## src/rtl/niosii_ram_master_pkg.sv

```systemverilog
// niosii_ram_master shared definitions.
// RAM geometry, FSM states and bus constants.
package niosii_ram_master_pkg;

   localparam int DEPTH      = 6400;
   localparam int ADDR_W     = 13;
   localparam int FIFO_DEPTH = 3;

   localparam logic [3:0] BE_ALL = 4'hF;

   typedef enum logic [1:0] {
      IDLE,
      WRITE,
      READ,
      DRAIN
   } state_t;

endpackage

```

## src/rtl/niosii_ram_master_if.sv

```systemverilog
// Command, stream and Avalon-MM signal bundle.
// master = block mover side, slave = fabric/RAM side.
interface niosii_ram_master_if;
   import niosii_ram_master_pkg::*;

   logic              cmd_valid;
   logic              cmd_ready;
   logic              cmd_write;
   logic [ADDR_W-1:0] cmd_addr;
   logic [ADDR_W:0]   cmd_len;

   logic [31:0]       wr_data;
   logic              wr_valid;
   logic              wr_ready;

   logic [31:0]       rd_data;
   logic              rd_valid;
   logic              rd_ready;

   logic              busy;
   logic              done;
   logic              err;

   logic [ADDR_W-1:0] m_address;
   logic [3:0]        m_byteenable;
   logic              m_chipselect;
   logic              m_write;
   logic [31:0]       m_writedata;
   logic              m_clken;
   logic [31:0]       m_readdata;

   modport master (
      input  cmd_valid, cmd_write, cmd_addr, cmd_len,
      input  wr_data, wr_valid, rd_ready, m_readdata,
      output cmd_ready, wr_ready, rd_data, rd_valid,
      output busy, done, err,
      output m_address, m_byteenable, m_chipselect,
      output m_write, m_writedata, m_clken
   );

   modport slave (
      output cmd_valid, cmd_write, cmd_addr, cmd_len,
      output wr_data, wr_valid, rd_ready, m_readdata,
      input  cmd_ready, wr_ready, rd_data, rd_valid,
      input  busy, done, err,
      input  m_address, m_byteenable, m_chipselect,
      input  m_write, m_writedata, m_clken
   );

endinterface

```

## src/rtl/niosii_ram_master_fifo.sv

```systemverilog
// Read-return buffer: small circular FIFO with count.
// Push and pop may coincide; reset flushes all entries.
module niosii_ram_master_fifo #(
   parameter int P_DEPTH = 3,
   parameter int P_WIDTH = 32,
   parameter int P_CNT_W = $clog2(P_DEPTH + 1)
) (
   input  logic               i_clk,
   input  logic               i_flush,
   input  logic               i_push,
   input  logic [P_WIDTH-1:0] i_data,
   input  logic               i_pop,
   output logic [P_WIDTH-1:0] o_data,
   output logic [P_CNT_W-1:0] o_count,
   output logic               o_empty
);

   localparam int PTR_W = (P_DEPTH > 1) ? $clog2(P_DEPTH) : 1;

   logic [P_WIDTH-1:0] r_mem [P_DEPTH];
   logic [PTR_W-1:0]   r_wptr;
   logic [PTR_W-1:0]   r_rptr;
   logic [P_CNT_W-1:0] r_count;

   function automatic logic [PTR_W-1:0] f_inc(
      input logic [PTR_W-1:0] p
   );
      if (p == PTR_W'(P_DEPTH - 1))
         return '0;
      return p + PTR_W'(1);
   endfunction

   // entry storage, no reset needed
   always_ff @(posedge i_clk) begin
      if (i_push)
         r_mem[r_wptr] <= i_data;
   end

   // pointers and occupancy
   always_ff @(posedge i_clk) begin
      if (i_flush) begin
         r_wptr  <= '0;
         r_rptr  <= '0;
         r_count <= '0;
      end else begin
         if (i_push)
            r_wptr <= f_inc(r_wptr);
         if (i_pop)
            r_rptr <= f_inc(r_rptr);
         if (i_push && !i_pop)
            r_count <= r_count + P_CNT_W'(1);
         else if (!i_push && i_pop)
            r_count <= r_count - P_CNT_W'(1);
      end
   end

   assign o_data  = r_mem[r_rptr];
   assign o_count = r_count;
   assign o_empty = (r_count == '0);

endmodule

```

## src/rtl/niosii_ram_master.sv

```systemverilog
// Block mover between streams and the on-chip RAM.
// Range-checks commands, then streams words in or out.
module niosii_ram_master
   import niosii_ram_master_pkg::*;
#(
   parameter int P_DEPTH      = DEPTH,
   parameter int P_FIFO_DEPTH = FIFO_DEPTH
) (
   input  logic                i_clk,
   input  logic                i_reset,
   niosii_ram_master_if.master bus
);

   localparam int CNT_W = $clog2(P_FIFO_DEPTH + 1);
   localparam logic [ADDR_W:0] END_MAX =
      (ADDR_W + 1)'(P_DEPTH);

   state_t            r_state;
   state_t            w_state_nxt;
   logic [ADDR_W-1:0] r_addr;
   logic [ADDR_W-1:0] w_addr_nxt;
   logic [ADDR_W:0]   r_rem;
   logic [ADDR_W:0]   w_rem_nxt;
   logic              r_inflight;
   logic              r_done;
   logic              r_err;
   logic              w_done_nxt;
   logic              w_err_nxt;

   logic [ADDR_W:0]   w_end;
   logic              w_cmd_hs;
   logic              w_wr_hs;
   logic              w_issue;
   logic              w_pop;
   logic              w_last;
   logic [CNT_W:0]    w_occ;
   logic [CNT_W-1:0]  w_count;
   logic              w_empty;
   logic [31:0]       w_head;

   assign w_end    = {1'b0, bus.cmd_addr} + bus.cmd_len;
   assign w_cmd_hs = bus.cmd_valid && (r_state == IDLE);
   assign w_wr_hs  = bus.wr_valid && (r_state == WRITE);
   assign w_occ    = (CNT_W + 1)'(w_count)
                   + (CNT_W + 1)'(r_inflight);
   assign w_issue  = (r_state == READ)
                   && (w_occ < (CNT_W + 1)'(P_FIFO_DEPTH));
   assign w_pop    = !w_empty && bus.rd_ready;
   assign w_last   = (r_rem == (ADDR_W + 1)'(1));

   // next state, counters and completion pulses
   always_comb begin
      w_state_nxt = r_state;
      w_addr_nxt  = r_addr;
      w_rem_nxt   = r_rem;
      w_done_nxt  = 1'b0;
      w_err_nxt   = 1'b0;
      unique case (r_state)
         IDLE: begin
            if (w_cmd_hs) begin
               if (w_end > END_MAX) begin
                  w_done_nxt = 1'b1;
                  w_err_nxt  = 1'b1;
               end else if (bus.cmd_len == '0) begin
                  w_done_nxt = 1'b1;
               end else begin
                  w_addr_nxt  = bus.cmd_addr;
                  w_rem_nxt   = bus.cmd_len;
                  w_state_nxt = bus.cmd_write ? WRITE : READ;
               end
            end
         end
         WRITE: begin
            if (w_wr_hs) begin
               w_addr_nxt = r_addr + ADDR_W'(1);
               w_rem_nxt  = r_rem - (ADDR_W + 1)'(1);
               if (w_last) begin
                  w_state_nxt = IDLE;
                  w_done_nxt  = 1'b1;
               end
            end
         end
         READ: begin
            if (w_issue) begin
               w_addr_nxt = r_addr + ADDR_W'(1);
               w_rem_nxt  = r_rem - (ADDR_W + 1)'(1);
               if (w_last)
                  w_state_nxt = DRAIN;
            end
         end
         DRAIN: begin
            if (!r_inflight && (w_empty ||
                (w_count == CNT_W'(1) && w_pop))) begin
               w_state_nxt = IDLE;
               w_done_nxt  = 1'b1;
            end
         end
         default: w_state_nxt = IDLE;
      endcase
   end

   // registered state; reset aborts any command silently
   always_ff @(posedge i_clk) begin
      if (i_reset) begin
         r_state    <= IDLE;
         r_addr     <= '0;
         r_rem      <= '0;
         r_inflight <= 1'b0;
         r_done     <= 1'b0;
         r_err      <= 1'b0;
      end else begin
         r_state    <= w_state_nxt;
         r_addr     <= w_addr_nxt;
         r_rem      <= w_rem_nxt;
         r_inflight <= w_issue;
         r_done     <= w_done_nxt;
         r_err      <= w_err_nxt;
      end
   end

   niosii_ram_master_fifo #(
      .P_DEPTH (P_FIFO_DEPTH),
      .P_WIDTH (32),
      .P_CNT_W (CNT_W)
   ) u_fifo (
      .i_clk   (i_clk),
      .i_flush (i_reset),
      .i_push  (r_inflight),
      .i_data  (bus.m_readdata),
      .i_pop   (w_pop),
      .o_data  (w_head),
      .o_count (w_count),
      .o_empty (w_empty)
   );

   assign bus.cmd_ready    = (r_state == IDLE);
   assign bus.wr_ready     = (r_state == WRITE);
   assign bus.rd_valid     = !w_empty;
   assign bus.rd_data      = w_head;
   assign bus.busy         = (r_state != IDLE);
   assign bus.done         = r_done;
   assign bus.err          = r_err;
   assign bus.m_address    = r_addr;
   assign bus.m_byteenable = BE_ALL;
   assign bus.m_chipselect = w_wr_hs || w_issue;
   assign bus.m_write      = w_wr_hs;
   assign bus.m_writedata  = bus.wr_data;
   assign bus.m_clken      = 1'b1;

endmodule

```

## src/flat_wrapper.sv

```systemverilog
// flat-port wrapper written by rule: the top's interface ports become plain ports
module niosii_ram_master_flat import niosii_ram_master_pkg::*;
#(
   parameter int P_DEPTH      = DEPTH,
   parameter int P_FIFO_DEPTH = FIFO_DEPTH
)
  (i_clk, i_reset, bus_cmd_valid, bus_cmd_write, bus_cmd_addr, bus_cmd_len, bus_wr_data, bus_wr_valid, bus_rd_ready, bus_m_readdata, bus_cmd_ready, bus_wr_ready, bus_rd_data, bus_rd_valid, bus_busy, bus_done, bus_err, bus_m_address, bus_m_byteenable, bus_m_chipselect, bus_m_write, bus_m_writedata, bus_m_clken);
  niosii_ram_master_if bus_i ();
  input  logic i_clk;
  input  logic i_reset;
  input wire logic [$bits(bus_i.cmd_valid)-1:0] bus_cmd_valid;
  input wire logic [$bits(bus_i.cmd_write)-1:0] bus_cmd_write;
  input wire logic [$bits(bus_i.cmd_addr)-1:0] bus_cmd_addr;
  input wire logic [$bits(bus_i.cmd_len)-1:0] bus_cmd_len;
  input wire logic [$bits(bus_i.wr_data)-1:0] bus_wr_data;
  input wire logic [$bits(bus_i.wr_valid)-1:0] bus_wr_valid;
  input wire logic [$bits(bus_i.rd_ready)-1:0] bus_rd_ready;
  input wire logic [$bits(bus_i.m_readdata)-1:0] bus_m_readdata;
  output wire logic [$bits(bus_i.cmd_ready)-1:0] bus_cmd_ready;
  output wire logic [$bits(bus_i.wr_ready)-1:0] bus_wr_ready;
  output wire logic [$bits(bus_i.rd_data)-1:0] bus_rd_data;
  output wire logic [$bits(bus_i.rd_valid)-1:0] bus_rd_valid;
  output wire logic [$bits(bus_i.busy)-1:0] bus_busy;
  output wire logic [$bits(bus_i.done)-1:0] bus_done;
  output wire logic [$bits(bus_i.err)-1:0] bus_err;
  output wire logic [$bits(bus_i.m_address)-1:0] bus_m_address;
  output wire logic [$bits(bus_i.m_byteenable)-1:0] bus_m_byteenable;
  output wire logic [$bits(bus_i.m_chipselect)-1:0] bus_m_chipselect;
  output wire logic [$bits(bus_i.m_write)-1:0] bus_m_write;
  output wire logic [$bits(bus_i.m_writedata)-1:0] bus_m_writedata;
  output wire logic [$bits(bus_i.m_clken)-1:0] bus_m_clken;
  assign bus_i.cmd_valid = bus_cmd_valid;
  assign bus_i.cmd_write = bus_cmd_write;
  assign bus_i.cmd_addr = bus_cmd_addr;
  assign bus_i.cmd_len = bus_cmd_len;
  assign bus_i.wr_data = bus_wr_data;
  assign bus_i.wr_valid = bus_wr_valid;
  assign bus_i.rd_ready = bus_rd_ready;
  assign bus_i.m_readdata = bus_m_readdata;
  assign bus_cmd_ready = bus_i.cmd_ready;
  assign bus_wr_ready = bus_i.wr_ready;
  assign bus_rd_data = bus_i.rd_data;
  assign bus_rd_valid = bus_i.rd_valid;
  assign bus_busy = bus_i.busy;
  assign bus_done = bus_i.done;
  assign bus_err = bus_i.err;
  assign bus_m_address = bus_i.m_address;
  assign bus_m_byteenable = bus_i.m_byteenable;
  assign bus_m_chipselect = bus_i.m_chipselect;
  assign bus_m_write = bus_i.m_write;
  assign bus_m_writedata = bus_i.m_writedata;
  assign bus_m_clken = bus_i.m_clken;
  niosii_ram_master #(.P_DEPTH(P_DEPTH), .P_FIFO_DEPTH(P_FIFO_DEPTH)) u_core (.i_clk(i_clk), .i_reset(i_reset), .bus(bus_i));
endmodule
```

## config.mk

```make
export PLATFORM = asap7
export DESIGN_NAME = niosii_ram_master_flat
export DESIGN_NICKNAME = d
export VERILOG_FILES = /design/src/rtl/niosii_ram_master_pkg.sv /design/src/rtl/niosii_ram_master_if.sv /design/src/rtl/niosii_ram_master_fifo.sv /design/src/rtl/niosii_ram_master.sv /design/src/flat_wrapper.sv
export SDC_FILE = /design/constraint.sdc
export NUM_CORES = 1
export LEC_CHECK = 0
export BUFFER_PORTS_ARGS = -buffer_cell BUFx4_ASAP7_75t_R
export CORE_UTILIZATION = 35
export CORNER = BC
export DETAILED_ROUTE_END_ITERATION = 10
export PLACE_DENSITY = 0.58
export SLEW_MARGIN = 20
export SYNTH_ARGS = -nofsm -noshare
export SYNTH_HDL_FRONTEND = slang
export SYNTH_SLANG_ARGS = --single-unit
```

## constraint.sdc

```tcl
# times in ps, capacitances in fF
create_clock -name i_clk -period 420 [get_ports i_clk]
set_input_delay 126 -clock i_clk [delete_from_list [all_inputs] [get_ports i_clk]]
set_output_delay 126 -clock i_clk [all_outputs]
set_load 1 [all_outputs]
```

-- Word-level counts from Yosys, hierarchy flattened
Memory sizes are Yosys's and may differ from the RTL's. A register that Yosys moved wholly into a read port is not among the register bits.
Index checks and enable logic that the tools add are counted.
- register bits after elaboration: 38
- memories: 1
- output and inout bits: 90
- word-level logic and storage cells: 105
- input port bits: 97
- bits in writable memories: 96
- reduce and logical (&&, ||, !) cells: 22
- eq/ne operators: 15
- bitwise logic cells: 2
- $lt $le $gt $ge: 2
- $add $sub $neg: 8
- mux-type cells: 46
- memory list (memory ; words ; bits a word ; rd ports ; clocked after memory_dff ; write ports ; line ; RTL):
    u_core.u_fifo.r_mem ; 3 ; 32 ; 1 ; 1 ; 1 ; niosii_ram_master_fifo.sv:20 ; logic [P_WIDTH-1:0] r_mem [P_DEPTH];
- operators with widths (kind ; number):
    $mux W14 ; 5
    $mux W13 ; 5
    $pmux W14 S3 ; 1
    $pmux W13 S3 ; 1
    $mux W2 ; 17
    $mux W1 ; 15
    $add A13 B14 Y14 ; 1
    $eq A14 B1 Y1 const B ; 1
    $gt A14 B13 Y1 const B ; 1
    $logic_not A14 Y1 ; 1
    $sub A14 B1 Y14 const B ; 1
    $add A13 B1 Y13 const B ; 1
    $ne A2 B1 Y1 const B ; 6
    $eq A2 B2 Y1 const B ; 4
    $logic_and A1 B1 Y1 ; 8
    $pmux W2 S4 ; 1
    $reduce_and A8 Y1 ; 1
    $add A2 B1 Y2 const B ; 3
    $reduce_and A6 Y1 ; 1
    $eq A2 B1 Y1 const B ; 2
    $logic_not A2 Y1 ; 2
    $ne A2 B2 Y1 const B ; 2
    $reduce_bool A2 Y1 ; 2
    $add A2 B1 Y3 ; 1
    other kinds (8) ; 12

-- Longest topological paths before layout
Gate-level depths: netlist (run 1).
- word-level depth: 8
- gate-level depth with buffers: 13
- depth with buffers taken out: 10

-- By module
From an unflattened synthesis (run 1), not the netlist that was laid out.
- cells, all modules: 1056
- area total of the unflattened synthesis: 127.225 µm²
- modules (own cells, without submodules) (module ; sequential area each (µm²) ; instances ; area an instance (µm²) ; cells each):
    niosii_ram_master_fifo ; 30.326 ; 1 ; 68.205 ; 523
    niosii_ram_master ; 9.331 ; 1 ; 59.020 ; 533

-- Worst setup path after synthesis (run 1)
Ideal clock, no wire load.
- path kind: input port to flip-flop
- from: in bus_cmd_len[3]
- to: reg u_core.r_addr[12], in the netlist u_core.bus.m_address[12]
- arrival: 384.5 ps
- buffers on the path: 3
- slack: 26.4 ps
- setup time: 9.2 ps
- data required time: 410.8 ps
- stages: 13
- cell sequence: BUFx4f -> XOR2x1 -> AND4x1 -> NOR2x1 -> XOR2x2 -> AND5x1 -> AO21x1 -> AO211x2 -> AO221x1 -> BUFx6f -> BUFx12f -> NAND3x1 -> AO32x1
- word-level cells in the longest chain between the ends: 4
- elaborated cells between the ends (all ways): 6
- classes of those cells: 1 x add/sub; 1 x order compare; 2 x eq/ne; 2 x reduce/logical
- ends and longest elaborated chain (what ; line ; RTL):
    start: declaration ; flat_wrapper.sv:14 ; input wire logic [$bits(bus_i.cmd_len)-1:0] bus_cmd_len;
    $add A13 B14 Y14 ; niosii_ram_master.sv:41 ; assign w_end = {1'b0, bus.cmd_addr} + bus.cmd_len;
    $gt A14 B13 Y1 ; niosii_ram_master.sv:61 ; if (w_end > END_MAX) begin
    $ne A2 B2 Y1 (no line) ; -- ;
    $reduce_and A6 Y1 (no line) * ; -- ;
    end signal: assignment ; niosii_ram_master.sv:113 ; r_addr <= w_addr_nxt;
    end: declaration ; niosii_ram_master.sv:20 ; logic [ADDR_W-1:0] r_addr;
Mark *: on every way between the ends. The rest lies on a longest branch, timed or not.
A chain may end at the register's enable or synchronous reset.

==> metrics, run 1 <==
Inst Count DP 1128; cell with the most instances after synthesis AO21x1; final-report hold violation count 0; Setup crit end kind output pin; first-pass GRT wire length around 3700 microns; Max Fanout on Critical Path 25; # port buffers 117; pin count of the biggest net entering global routing 65; worst r2r dst u_core.r_rem[13]$_SDFFE_PP0P_; CP cell instances BUFx3 > NAND2x1 > OA21x2 > AO21x1 > BUFx4; arrival time at the worst endpoint between 200 and 300 ps; clock root buffer master BUFx4; Synth area leader DFFHQNx1; final net count 1112; Yosys reg bits 136; non-filler cells, final 1160; Worst slew margin 31.9%; Max Cap Viol 0; htree depth 4; cts repair resizes 0; setup slack after layout 42.6 ps; total inserted antenna cells 0; Worst R2R Setup Slack 135 ps; RSZ-0062 raised after global routing no; Post-route DRC 0; initial core utilization 35.6%; VDD IR max 4350 uV; vias in the first global route 7496; Tightest Hold Check Type reg2reg; Ports around 190; fmax 2650 MHz; Synth Flop Type DFFHQNx1; DRT Wirelength 2310 microns; GP Congestion 0.536; all-layer global routing usage 7.05%; Internal Pwr Total around 0.0014 W; Synth Warn # 1; Area after DPL between 100 and 150 sq um; power per cell area 15400 nW/um^2; crit start category flip-flop; clock-pin slew on the worst setup and hold paths 13 ps; Final Cell Area approximately 130 sq um; Area contributors post-synth DFFHQNx1, AO21x1, NOR2x1; final setup fails 0; Crit-path slowest cell DFFHQNx2; mapped cell area between 100 and 150 sq um; reg2reg path depth 10; CTS buffer count 17; WS Path Type reg2out; Post-DP HPWL between 1500 and 2000 microns; dpl ws around 8 ps; die span in x 20.1 microns; setup bufs post-CTS 0; synth unique cells 38; CP peak stage delay 77 ps; Sw Share a little under a third; Core ar. 322 sq um; status completed; post-DR vias/cell 6.95; syn_area_per_cell 0.120 sq um; Area growth syn-to-layout 14.9%; Die ar. 405 sq um; share of the clock period used by the worst path between 80% and 90%; Critical Path End bus_rd_data[1]; gr ovfl total 0; Synth async-reset ratio 0%; Worst EP required 294 ps; sequential fraction of design power 35.6%; fraction of layout cells with a size suffix above 1 between 30 and 40%; NetSw between 0.0006 and 0.0007 W; post-route ant nets 0; Initial DRT Pass Iterations 4; chip height about 20 microns; Clk pwr share 27.0%; clk sinks around 140; clk_skew between 3 and 4 ps; DR WL/cell 1.99 microns; leak pwr between 80 and 90 nW; Hold Buf Count CTS 0; TritonCTS clock tree done; Gate power share 37.4%; Worst R2R Start u_core.r_rem[1]$_SDFFE_PP0P_; final setup TNS 0 ps; Final Slew Violations 0; Detailed Route Iter0 Violations 119; sequential-to-total area share from yosys stat 34.5%; Final min period between 300 and 400 ps; commonest cells in the synthesized netlist AO21x1, DFFHQNx1, NOR2x1; clock latency on the worst-skew pair 62 ps; Max Root-Sink Buffers 2; Least-Margin Pin Slew 218 ps; routed vias 8058; synthesized instance count 958; share of the synthesized area in the top cell type 34.5%; FP Rows 66
==> power groups by stage <==
stage          clock (W)  sequential [W]  combinational (W)
4_1_cts         0.000554        0.000724           0.000765
3_5_place_dp           0        0.000740           0.000762
3_3_place_gp           0        0.000740           0.000760
5_1_grt         0.000570        0.000729           0.000796
2_1_floorplan          0        0.000730           0.000584
6_report        0.000549        0.000723           0.000759
==> worst min-delay path by stage <==
stage	to	slack (ps)	cells after the start	start
CTS	u_core.u_fifo.r_mem[1][19]$_DFFE_PP_	45	2	u_core.u_fifo.r_mem[1][19]$_DFFE_PP_
global route	u_core.u_fifo.r_mem[1][8]$_DFFE_PP_	47	2	u_core.u_fifo.r_mem[1][8]$_DFFE_PP_
global placement	u_core.u_fifo.r_mem[1][17]$_DFFE_PP_	45	2	u_core.u_fifo.r_mem[1][17]$_DFFE_PP_
detailed placement	u_core.u_fifo.r_mem[1][9]$_DFFE_PP_	45	2	u_core.u_fifo.r_mem[1][9]$_DFFE_PP_
finish	u_core.u_fifo.r_mem[1][1]$_DFFE_PP_	45	2	u_core.u_fifo.r_mem[1][1]$_DFFE_PP_
floorplan	u_core.u_fifo.r_mem[1][0]$_DFFE_PP_	44	2	u_core.u_fifo.r_mem[1][0]$_DFFE_PP_
==> sequential cells by signal, summed over array words and instances, names as in the netlist, named ones only <==
register	count
u_core.r_inflight	1
u_core.u_fifo.r_rptr	2
u_core.u_fifo.r_wptr	2
u_core.bus.err	1
u_core.u_fifo.r_mem	96
u_core.r_state	2
u_core.bus.done	1
u_core.u_fifo.o_count	2
u_core.bus.m_address	13
u_core.r_rem	14
==> placed cells by master, fill, tap and decap left out, types with 8 or more instances in the layout <==
cell	instances
OR2x2	11
AO21x1	172
NAND2x1	62
AOI21x1	10
DFFHQNx1	134
INVx1	60
OA21x2	56
AND3x1	24
MAJx2	8
AO32x1	25
XNOR2x2	17
XOR2x2	11
NOR2x1	128
BUFx10	16
OR3x1	13
BUFx4	118
AND4x1	17
BUFx3	12
AND2x2	66
==> worst max-delay path, delay by kind of cell, from the launching register on <==
kind	cells	cell delay [ps]
buffers and inverters	2	61
and+or+nand+nor	1	13
DFF	1	77
AOI/OAI and AO/OA	2	32
==> logic make-up after synthesis <==
logic type	after synthesis	synth area share, %
compound gates	287	24.7
xor+xnor	31	4.37
fa+ha+maj	8	0.914
buf+inv	159	9.10
flops	136	34.5
other cells	1	0.0381
simple gates	336	26.3
==> cell type report <==
cell class                      instances  area (sq um)
Fill cell                            1652           190
Multi-Input combinational cell        662          64.8
Sequential cell                       136          39.7
Timing Repair Buffer                  133          13.6
Tap cell                              132          3.85
Clock buffer                           18          3.81
Clock inverter                         14          3.50
Inverter                               60          2.62
Tie cell                                5         0.219
==> per-layer routing <==
metal,wire length [microns],GRT usage (%)
M4,168,2.11
M6,1,0.140
M7,0,0
M5,83,2.04
M2,1000,16.6
M3,1060,13.5
==> per-stage QoR <==
| stage | power (W) | hold slack, ps | util, % |
|---|---|---|---|
| 2_1_floorplan | 0.00131 | 43.9 | - |
| 3_3_place_gp | 0.00150 | 44.9 | 38.7 |
| 3_5_place_dp | 0.00150 | 44.8 | 38.7 |
| 4_1_cts | 0.00204 | 45.5 | 41.0 |
| 5_1_grt | 0.00210 | 46.7 | 41.0 |
| 6_report | 0.00203 | 45.4 | 41.0 |
Power figures use the tool's default switching activity.
==> run 2, diff against run 1 <==
--- a/config.mk
+++ b/config.mk
@@ -8,6 +8,7 @@
 export BUFFER_PORTS_ARGS = -buffer_cell BUFx4_ASAP7_75t_R
 export CORE_UTILIZATION = 35
 export CORNER = BC
+export CTS_BUF_LIST = BUFx16f_ASAP7_75t_R
 export DETAILED_ROUTE_END_ITERATION = 10
 export PLACE_DENSITY = 0.58
 export SLEW_MARGIN = 20
==> constraint.sdc (replaced) <==
# times in ps, capacitances in fF
create_clock -name i_clk -period 450 [get_ports i_clk]
set_input_delay 135 -clock i_clk [delete_from_list [all_inputs] [get_ports i_clk]]
set_output_delay 135 -clock i_clk [all_outputs]
set_load 1 [all_outputs]
==> run 2 against run 1 <==
Combinational power down 7.2%; wire length grew 0.52%; hold slack lost 0.11 ps; sequential share of layout area is 0.16 points higher; critical path depth rose by 7; setup slack gained 15 ps; highest routed layer unchanged.
==> metrics, run 2 (synthesized netlist as in run 1, its figures left out) <==
Detailed Route Iter0 Violations 138; vias in the first global route 7378; Post-route DRC 0; Initial DRT Pass Iterations 2; M3 Use GR between 10% and 20%; cell repeated most along the worst path AO211x2; most frequent cells in the layout AO21x1, DFFHQNx1, NOR2x1; die span in x 20.1 microns; first-pass GRT wire length 3690 microns; Max Fanout on Critical Path 20; Largest register FFs 96; final net count 1103; hold depth 2; Max Root-Sink Buffers 2; Ports 187; gr ovfl total 0; post-DR vias/cell 6.98; share of the clock period used by the worst path 87.2%; Tightest Hold Check Type reg2reg; Worst slew margin approximately 26%; all-layer global routing usage roughly 7.0%; most used routing layer M2; Crit-path slowest cell BUFx3; status completed; Top reg by flops u_core.u_fifo.r_mem; Area growth syn-to-layout 14.3%; fraction of layout cells with a size suffix above 1 approximately a third; crit start category input pin; Hold Buf Count CTS 0; CP peak stage delay roughly 32 ps; setup bufs post-CTS 0; Hold WS 45.3 ps; clk sinks between 100 and 150; Worst EP required 485 ps; cts repair resizes 0; clk_skew between 5 and 6 ps; clock-pin slew on the worst setup and hold paths 9 ps; WS Path Type in2reg; RSZ-0062 raised after global routing no; fmax 2550 MHz; Setup crit end kind flip-flop; M4 usage in global routing 2.23%; final setup TNS 0 ps; reg2reg path depth 10; final setup fails 0; # port buffers between 100 and 150; FP Rows 66; Die ar. 405 sq um; htree depth 4; pin count of the biggest net entering global routing 66; chip height 20.1 microns; routed vias 8022; most common cell after layout, fill and taps aside AO21x1; CP cell instances BUFx4 > XOR2x2 > AND4x1 > AO211x2 > AO21x1 > XNOR2x2 > AND2x2 > AO211x2 > AO221x1 > BUFx3 > NAND3x1 > AO32x1; Final min period 392 ps; VDD IR max 5190 uV; CTS buffer count 17; GP Congestion 0.532; Final Slew Violations 0; Least-Margin Pin Slew 238 ps; clock root buffer master BUFx16f; Core ar. 322 sq um; arrival time at the worst endpoint 427 ps; Max Cap Viol 0; total inserted antenna cells 0; Post-DP HPWL 1600 microns; final-report hold violation count 0; leak pwr a little under 90 nW; power per cell area approximately 16000 nW/um^2; clock latency on the worst-skew pair 47 ps; post-route ant nets 0; initial core utilization between 30% and 40%; DR WL/cell slightly above 2 microns; TritonCTS clock tree done; DRT Wirelength approximately 2300 microns; M2 Resource Use GR 16.4%
-- run 2: cell types whose count changed in the layout (fill, tap and decap cells not counted), sizes merged --
cell	before	now
INV	65	70
BUF	151	145
CKINVDC	9	0
-- run 2: cell type report --
| type | instances | area [sq um] |
|---|---|---|
| tap | 132 | 3.85 |
| inverter | 60 | 2.62 |
| tie | 5 | 0.219 |
| multi-input combinational | 662 | 64.8 |
| timing repair buffer | 124 | 12.7 |
| clock inverter | 10 | 0.729 |
| fill | 1617 | 191 |
| clock buffer | 21 | 6.74 |
| sequential | 136 | 39.7 |
-- run 2: path summary, 6_finish.rpt --
check                                            start                              endpoint  slack [ps]
setup reg to reg          u_core.r_rem[0]$_SDFFE_PP0P_         u_core.r_rem[13]$_SDFFE_PP0P_         162
hold reg to reg   u_core.u_fifo.r_mem[1][30]$_DFFE_PP_  u_core.u_fifo.r_mem[1][30]$_DFFE_PP_          45
hold / removal    u_core.u_fifo.r_mem[1][30]$_DFFE_PP_  u_core.u_fifo.r_mem[1][30]$_DFFE_PP_          45
setup / recovery                        bus_cmd_len[5]          u_core.r_rem[2]$_SDFFE_PP0P_          58
-- run 2: critical path: cells and delay by family --
family | cells | cell delay (ps)
AO/OA/AOI/OAI | 5 | 111
XOR/XNOR | 2 | 57
buffers and inverters | 2 | 51
AND/OR/NAND/NOR | 3 | 63
-- run 2: through the flow --
step / util [%] / instance area (sq um) / total power (W) / setup WS, ps / cells
2_1_floorplan: - / 115 / 0.00123 / 47.4 / 962
3_3_place_gp: 38.4 / 124 / 0.00140 / 14.1 / 1119
3_5_place_dp: 38.4 / 124 / 0.00140 / 12.1 / 1119
4_1_cts: 40.7 / 131 / 0.00205 / 64.2 / 1150
5_1_grt: 40.7 / 131 / 0.00210 / 52.3 / 1150
6_report: 40.7 / 131 / 0.00204 / 57.7 / 1150
-- run 2: layer usage --
layer / up-vias / routed length, microns
M1: 3282 / -
M2: 4247 / 1000
M3: 342 / 1050
M4: 135 / 178
M5: 16 / 88
M6: 0 / 1
M7: - / 0
-- run 2: where the power goes --
group	internal, W	total, W	switching [W]
combinational	0.000443	0.000704	0.000261
sequential	0.000605	0.000678	0.0000728
clock	0.000434	0.000660	0.000227
total	0.00148	0.00204	0.000560
==> run 3, diff against run 2 <==
--- a/config.mk
+++ b/config.mk
@@ -10,7 +10,7 @@
 export CORNER = BC
 export CTS_BUF_LIST = BUFx16f_ASAP7_75t_R
 export DETAILED_ROUTE_END_ITERATION = 10
-export PLACE_DENSITY = 0.58
+export MAX_ROUTING_LAYER = M5
 export SLEW_MARGIN = 20
 export SYNTH_ARGS = -nofsm -noshare
 export SYNTH_HDL_FRONTEND = slang
==> run 3 against run 2 <==
Non-clock buffer count fell by 1; utilization fell by 0.081 points; setup slack improved by 4.3 ps; critical path depth fell by 1; combinational power rose by 1%; wire length fell by 1.4%; via count did not move; register-to-register slack improved by 4 ps; clock skew rose by 2.0 ps; die area did not move; sequential power barely moved.
==> metrics, run 3 (synthesized netlist as in run 1, its figures left out) <==
most common cell after layout, fill and taps aside AO21x1; Hold Buf Count CTS 0; share of the clock period used by the worst path 86.2%; all-layer global routing usage 9.10%; Inst Count DP 1118; # port buffers 117; Ports 187; fraction of layout cells with a size suffix above 1 33.2%; Largest register FFs 96; dpl ws 12.8 ps; setup bufs post-CTS 0; clk sinks 136; DRT Wirelength 2290 microns; status completed; worst r2r dst u_core.r_rem[13]$_SDFFE_PP0P_; total inserted antenna cells 0; Max Fanout on Critical Path 21; Tightest Hold Check Type reg2reg; power per cell area 15200 nW/um^2; post-route ant nets 0; clock latency on the worst-skew pair 50 ps; fmax roughly 2600 MHz; Core ar. 322 sq um; routed vias 8022; clk_skew 7.12 ps; final setup TNS 0 ps; VDD IR max 4500 uV; crit start category input pin; Filler cells 1643; cts repair resizes 0; GP Congestion around 0.56; Max Cap Viol 0; leak pwr 87.4 nW; Area growth syn-to-layout 14.1%; CTS buffer count 17; Worst EP required 483 ps; setup slack after layout 62.0 ps; Worst R2R Setup Slack 166 ps; hold depth 2; final-report hold violation count 0; Detailed Route Iter0 Violations 208; Hold WS 45.2 ps; final setup fails 0; vias in the first global route 7485; RSZ-0062 raised after global routing no; non-filler cells, final 1150; Setup crit end kind flip-flop; pin count of the biggest net entering global routing 66; Die ar. 405 sq um; Least-Margin Pin Slew 236 ps; arrival time at the worst endpoint 421 ps; clock-pin slew on the worst setup and hold paths 9 ps; Post-DP HPWL about 1600 microns; final net count 1102; TritonCTS clock tree done; most frequent cells in the layout AO21x1, DFFHQNx1, NOR2x1; register area ~40 sq um; Worst slew margin about a quarter; DR WL/cell 1.99 microns; die span in x slightly above 20 microns; Final min period between 300 and 400 ps; initial core utilization 35.6%; area occupied by multi-input gates 64.8 sq um; Final Slew Violations 0; FP Rows 66; htree depth 4; Post-route DRC 0; reg2reg path depth 10; Max Root-Sink Buffers 2; clock root buffer master BUFx16f; Total Power 0.00199 W; chip height 20.1 microns; crit path from bus_cmd_len[2]; post-DR vias/cell 6.98; Worst R2R Start u_core.r_rem[0]$_SDFFE_PP0P_; first-pass GRT wire length 3690 microns; WS Path Type in2reg; Critical Path End u_core.bus.m_address[1]$_SDFFE_PP0P_; Initial DRT Pass Iterations 3; Top reg by flops u_core.u_fifo.r_mem; gr ovfl total 0
-- run 3: critical path, cell delays in order --
cell     delay (ps)
BUFx4            19
XOR2x2           29
AND4x1           29
NOR2x1           13
XOR2x2           26
AND5x1           30
AO21x1           15
AO211x2          27
AO221x1          30
AND2x2           38
AO32x1           24
-- run 3: layer usage --
metal / GRT usage, % / up-vias / routed length (microns)
M4: 2.21 / 140 / 166
M2: 16.5 / 4253 / 994
M7: - / - / 0
M5: 2.00 / 0 / 78
M3: 13.4 / 348 / 1050
M6: - / 0 / 0
M1: - / 3281 / -
-- run 3: how the worst min path moves through the flow --
stage	slack, ps	start	endpoint
after detailed placement	45	u_core.u_fifo.r_mem[1][13]$_DFFE_PP_	u_core.u_fifo.r_mem[1][13]$_DFFE_PP_
after floorplan	44	u_core.u_fifo.r_mem[1][0]$_DFFE_PP_	u_core.u_fifo.r_mem[1][0]$_DFFE_PP_
final	45	u_core.u_fifo.r_mem[1][16]$_DFFE_PP_	u_core.u_fifo.r_mem[1][16]$_DFFE_PP_
after global placement	45	u_core.u_fifo.r_mem[1][28]$_DFFE_PP_	u_core.u_fifo.r_mem[1][28]$_DFFE_PP_
after global routing	46	u_core.u_fifo.r_mem[1][1]$_DFFE_PP_	u_core.u_fifo.r_mem[1][1]$_DFFE_PP_
after CTS	45	u_core.u_fifo.r_mem[1][13]$_DFFE_PP_	u_core.u_fifo.r_mem[1][13]$_DFFE_PP_
-- run 3: stage by stage --
| stage | area, sq um | utilization [%] |
|---|---|---|
| 3_3_place_gp | 124 | 38.5 |
| 5_1_grt | 131 | 40.7 |
| 6_report | 131 | 40.7 |
| 2_1_floorplan | 115 | - |
| 4_1_cts | 131 | 40.7 |
| 3_5_place_dp | 124 | 38.5 |
-- run 3: area by class of cell --
type / instances / share of cell area, %
Timing Repair Buffer: 123 / 9.87
Multi-Input combinational cell: 662 / 49.4
Clock inverter: 14 / 0.934
Sequential cell: 136 / 30.3
Tap cell: 132 / 2.94
Clock buffer: 18 / 4.40
Tie cell: 5 / 0.167
Inverter: 60 / 2.00
-- run 3: power breakdown --
group | switching [W] | internal, W | total (W)
sequential | 0.0000712 | 0.000605 | 0.000676
clock | 0.000227 | 0.000379 | 0.000606
combinational | 0.000262 | 0.000448 | 0.000711
total | 0.000560 | 0.00143 | 0.00199
